<file path="src/rtl/reg_bridge.sv">
// Host-link to mapper-mux register bridge: decodes command frames and paces 12-bit
// register writes so a slow toggle-synchronised consumer samples each one.
//
// state     | meaning
// ----------+------------------------------------------------------------
// S_CMD     | waiting for the command byte {op, addr}
// S_WR_LO   | waiting for low data byte of a write
// S_WR_HI   | waiting for high nibble byte; submits the write
// S_TX      | shifting out the status snapshot, one byte per tx_req
// S_DISCARD | frame finished or unknown; ignore everything until frame_start
module reg_bridge #(
  parameter int HOLD_CYCLES = 256
) (
  input  logic        clk,
  input  logic        reset,
  input  logic        frame_start,
  input  logic        rx_valid,
  input  logic [7:0]  rx_data,
  input  logic        tx_req,
  output logic [7:0]  tx_data,
  output logic [11:0] wr_reg,
  output logic [3:0]  wr_reg_addr,
  output logic        wr_reg_changed,
  input  logic [31:0] status_reg,
  output logic        busy
);

  localparam int CW = (HOLD_CYCLES > 1) ? $clog2(HOLD_CYCLES) : 1;
  localparam logic [CW-1:0] HOLD_LOAD = CW'(HOLD_CYCLES - 1);

  typedef enum logic [2:0] {S_CMD, S_WR_LO, S_WR_HI, S_TX, S_DISCARD} state_t;

  state_t        state, cur_state, state_nxt;
  logic [7:0]    tx_nxt, lo, lo_nxt;
  logic [31:0]   snap, snap_nxt;
  logic [1:0]    idx, idx_nxt;
  logic [3:0]    cmd_addr, addr_nxt;
  logic          submit, ovf_clr, overflow, ovf_nxt;
  logic [11:0]   sub_data;

  logic [CW-1:0] hold_cnt, cnt_nxt;
  logic          hold_zero, issue_pend, issue_new, drop, store;
  logic          pend_valid, pend_nxt;
  logic [11:0]   pend_data;
  logic [3:0]    pend_addr;

  // frame_start restarts the frame in the same cycle, so a coincident byte is a command
  always_comb begin
    cur_state = frame_start ? S_CMD : state;
    state_nxt = cur_state;
    tx_nxt    = frame_start ? 8'h00 : tx_data;
    snap_nxt  = snap;
    idx_nxt   = idx;
    lo_nxt    = lo;
    addr_nxt  = cmd_addr;
    submit    = 1'b0;
    ovf_clr   = 1'b0;
    case (cur_state)
      S_CMD: if (rx_valid) begin
        addr_nxt = rx_data[3:0];
        case (rx_data[7:4])
          4'h1: state_nxt = S_WR_LO;
          4'h2: begin
            snap_nxt  = status_reg;
            tx_nxt    = status_reg[7:0];
            idx_nxt   = 2'd0;
            state_nxt = S_TX;
          end
          4'h3: begin
            tx_nxt    = {6'b0, overflow, busy};
            ovf_clr   = 1'b1;
            state_nxt = S_DISCARD;
          end
          default: state_nxt = S_DISCARD;
        endcase
      end
      S_WR_LO: if (rx_valid) begin
        lo_nxt    = rx_data;
        state_nxt = S_WR_HI;
      end
      S_WR_HI: if (rx_valid) begin
        submit    = 1'b1;
        state_nxt = S_DISCARD;
      end
      S_TX: if (tx_req) begin
        if (idx == 2'd3) begin
          tx_nxt    = 8'h00;
          state_nxt = S_DISCARD;
        end else begin
          idx_nxt = idx + 2'd1;
          tx_nxt  = snap[{idx_nxt, 3'b000} +: 8];
        end
      end
      default: ;
    endcase
  end

  assign sub_data = {rx_data[3:0], lo};

  // A write arriving as the slot drains refills the slot instead of being dropped
  always_comb begin
    hold_zero  = (hold_cnt == '0);
    issue_pend = hold_zero & pend_valid;
    issue_new  = hold_zero & ~pend_valid & submit;
    drop       = submit & pend_valid & ~hold_zero;
    store      = submit & ~issue_new & ~drop;
    cnt_nxt    = hold_cnt;
    if (issue_pend || issue_new)
      cnt_nxt = HOLD_LOAD;
    else if (!hold_zero)
      cnt_nxt = hold_cnt - CW'(1);
    pend_nxt = pend_valid;
    if (store)
      pend_nxt = 1'b1;
    else if (issue_pend)
      pend_nxt = 1'b0;
    ovf_nxt = drop | (overflow & ~ovf_clr);
  end

  always_ff @(posedge clk) begin
    if (reset) begin
      state          <= S_CMD;
      tx_data        <= 8'h00;
      snap           <= '0;
      idx            <= 2'd0;
      lo             <= 8'h00;
      cmd_addr       <= 4'h0;
      overflow       <= 1'b0;
      hold_cnt       <= '0;
      pend_valid     <= 1'b0;
      pend_data      <= '0;
      pend_addr      <= '0;
      wr_reg         <= '0;
      wr_reg_addr    <= '0;
      wr_reg_changed <= 1'b0;
      busy           <= 1'b0;
    end else begin
      state      <= state_nxt;
      tx_data    <= tx_nxt;
      snap       <= snap_nxt;
      idx        <= idx_nxt;
      lo         <= lo_nxt;
      cmd_addr   <= addr_nxt;
      overflow   <= ovf_nxt;
      hold_cnt   <= cnt_nxt;
      pend_valid <= pend_nxt;
      busy       <= (cnt_nxt != '0) | pend_nxt;
      if (store) begin
        pend_data <= sub_data;
        pend_addr <= cmd_addr;
      end
      if (issue_pend) begin
        wr_reg         <= pend_data;
        wr_reg_addr    <= pend_addr;
        wr_reg_changed <= ~wr_reg_changed;
      end else if (issue_new) begin
        wr_reg         <= sub_data;
        wr_reg_addr    <= cmd_addr;
        wr_reg_changed <= ~wr_reg_changed;
      end
    end
  end

endmodule

</file>
<file path="config.mk">
export PLATFORM = asap7
export DESIGN_NAME = reg_bridge
export DESIGN_NICKNAME = d
export VERILOG_FILES = /design/src/rtl/reg_bridge.sv
export SDC_FILE = /design/constraint.sdc
export NUM_CORES = 1
export LEC_CHECK = 0
export ABC_CLOCK_PERIOD_IN_PS = 430
export BUFFER_PORTS_ARGS = -buffer_cell BUFx2_ASAP7_75t_R
export CORE_MARGIN = 2
export CORE_UTILIZATION = 62
export CORNER = BC
export DETAILED_ROUTE_END_ITERATION = 10
export GPL_TIMING_DRIVEN = 0
export PLACE_DENSITY = 0.87
export SYNTH_ARGS = -nofsm -noshare
export SYNTH_HDL_FRONTEND = slang
export SYNTH_SLANG_ARGS = --single-unit
</file>
<file path="constraint.sdc">
# times in ps, capacitances in fF
create_clock -name clk -period 430 [get_ports clk]
set_input_delay 86 -clock clk [delete_from_list [all_inputs] [get_ports clk]]
set_output_delay 86 -clock clk [all_outputs]
set_load 2 [all_outputs]
</file>
==> metrics.yaml <==
ios: 71
slew_headroom_pct: 85.1
end_kind: "flop"
grt_setup_unrepaired: "no"
ctsHoldBuffers: 0
drc: 0
setup_violations: 0
clockBufferDepth: 2
cts_sinks: 93
p_leak_nw: 50.9
grt-ovfl-total: 0
netlist_top_cells_area: "DFFHQNx1 (40%), OA211x2 (11%), NAND2x1 (8.2%), INVx1 (4.6%), OA21x2 (4.4%)"
synthSimpleGateAreaFrac_pct: 20.5
worst_slew_pin_slew_ps: 47.7
path_cells: "BUFx6f, NAND2x2, OR4x1, BUFx3, AO21x2, BUFx6f, NAND2x1, OA211x2"
start_util_pct: 65.0
preCtsSetupSlack_ps: 165
synth_common_cells: "DFFHQNx1 (93), INVx1 (71), NAND2x1 (63), OA211x2 (63), OA21x2 (29)"
slowest_delay_ps: 44
fillers: 535
cts_root_buffer: "BUFx2"
cts_tree: "done"
status: "complete, no violations"
track_usage_pct: 8.09
drive_gt1_share_pct: 42.5
cts-buffers-inserted: 9
timing_worst_setup_path_type: "reg2reg"
firstDrtPassIters: 4
yosysUniqueCellTypes: 33
max_freq_ghz: 4.57
nets: 645
seq_area_sq_um: 27.1
utilization_pct: 74.1
cpMaxStageDelayCell: "DFFHQNx1"
place.detailed.hpwl_um: 1050
setup_tns_ps: 0
area_growth_pct: 13.9
cp.buffers_inverters: 3
start_kind: "flop"
layout_setup_ws_ps: 211
cpMostUsedCell: "BUFx6f"
async_reset_ff_share_pct: 0
via_count: 4955
synthFlopType: "DFFHQNx1"
slew_viol_final: 0
wl_per_cell_um: 2.05
yosys.cell_count.top_type: "DFFHQNx1"
placementRows: 37
core_area_sq_um: 103
ir_worst_vdd_v: 0.00567
max-cap-violations: 0
synth_top_area_cell: "DFFHQNx1"
synth_fa_ha_area_share_pct: 0.196
syn-cell-area_sq_um: 67.0
hold_viol_final: 0
postCtsSetupBuffers: 0
drt_iter0_drc: 146
path_max_fanout: 10
worstPathRequired_ps: 471
ys_seq_area_share_pct: 40.5
grt_pass1_wl_um: 2250
io_buffers: 68
viasPerCell: 7.31
fin_crit_sh_pct: 50.9
synth_xor_area_share_pct: 0.957
grt_pass1_vias: 4547
ant_nets: 0
gp_congestion: 0.566
fp.dieW_um: 14.4
avgSynthCellArea_sq_um: 0.129
routed_wl_um: 1390
largest_reg_flops: 24
hold_path.class: "reg2reg"
cts_resized: 0
syn-num-nets: 566
grt_start_max_net_pins: 15
placed_cells: 663
dieArea_sq_um: 207
cts.reportedPaths.clkPinSlew_ps: 34
synth_comb_area_leader: "compound AO/OA/AOI/OAI gates"
htreeDepth: 3
synth-seq-cells: 93
fin_crit_ps: 219
fin_skew_ps: 4.52
stdcell_count: 678
ys_warn_count: 1
synth_top_area_share_pct: 40.5
synth-compound-area-share_pct: 27.5
power-per-cell-area_nw_per_um2: 10800
diodes: 0
worst_path_dominant_cell_family: "buffers and inverters"
clock_latency_ps: 49
multi_input_area_sq_um: 33.0
cp.arrival_ps: 259
whs_ps: 49.5
fp.dieH_um: 14.4
synthCells: 521
cell families after synthesis:
| logic type | after synthesis |
|---|---|
| compound gates | 160 |
| simple gates | 149 |
| buf+inv | 114 |
| flops | 93 |
| xor+xnor | 4 |
| fa+ha+maj | 1 |
cells in the final DEF (no fill, tap or decap):
cell type,netlist,layout
AND2x2,10,10
AND3x1,14,14
AND4x1,6,6
AND5x1,3,3
AND5x2,1,1
AO21x1,15,15
AO21x2,1,1
AO221x1,16,16
AO31x2,1,1
AO32x1,2,2
AOI21x1,23,23
AOI22x1,1,1
BUFx2,28,107
BUFx24,0,3
BUFx3,7,7
BUFx4f,1,2
BUFx6f,7,7
DFFHQNx1,93,93
INVx1,71,71
MAJx2,1,1
NAND2x1,63,63
NAND2x2,3,3
NAND3x1,1,1
NOR2x1,17,17
OA211x2,63,63
OA21x2,29,29
OAI21x1,7,7
OAI22x1,2,2
OR2x2,17,17
OR3x1,7,7
OR3x2,1,1
OR4x1,6,6
XNOR2x2,1,1
XOR2x2,3,3
routing by layer:
metal  GRT usage (%)  part of all wire, %  wire (um)  up-vias
M7                 0                    0          0        -
M6                 0                    0          0        0
M5              2.90                  4.6         64        2
M4              2.85                   12        163       64
M3              15.4                   46        644      359
M2              18.4                   37        518     2598
M1                 -                    -          -     1932
final timing paths:
kind	depth (start not counted)	slack, ps	from	to
hold reg to reg	2	50	pend_data[4]$_SDFFE_PP0P_	wr_reg[4]$_SDFFE_PP0P_
hold / removal	2	50	pend_data[4]$_SDFFE_PP0P_	wr_reg[4]$_SDFFE_PP0P_
setup reg to reg	8	211	state[2]$_SDFF_PP0_	pend_data[4]$_SDFFE_PP0P_
setup / recovery	8	211	state[2]$_SDFF_PP0_	pend_data[4]$_SDFFE_PP0P_
per-stage QoR:
stage | instance area [sq um] | power (mW)
after floorplan | 67.0 | 0.561
after global placement | 74.1 | 0.587
after detailed placement | 74.1 | 0.591
after CTS | 76.4 | 0.822
after global routing | 76.4 | 0.842
final | 76.4 | 0.823
worst reg2reg max path: stages (launching register included):
cell	delay, ps
DFFHQNx1	44
BUFx6f	17
NAND2x2	8
OR4x1	31
BUFx3	23
AO21x2	29
BUFx6f	24
NAND2x1	14
OA211x2	20
power breakdown:
group	switching [mW]	total [mW]	internal, mW
logic	0.102	0.210	0.108
clock network	0.111	0.244	0.132
registers	0.0158	0.370	0.354
area by class of cell:
cell class | count | share of cell area (%)
multi-input cells | 314 | 43.2
inverters | 71 | 4.07
clock buffers | 15 | 2.92
well taps | 74 | 2.83
plain buffers | 43 | 4.96
repair buffers | 68 | 6.49
flip-flops and latches | 93 | 35.5
No activity file was read; power rests on OpenSTA's default activity.
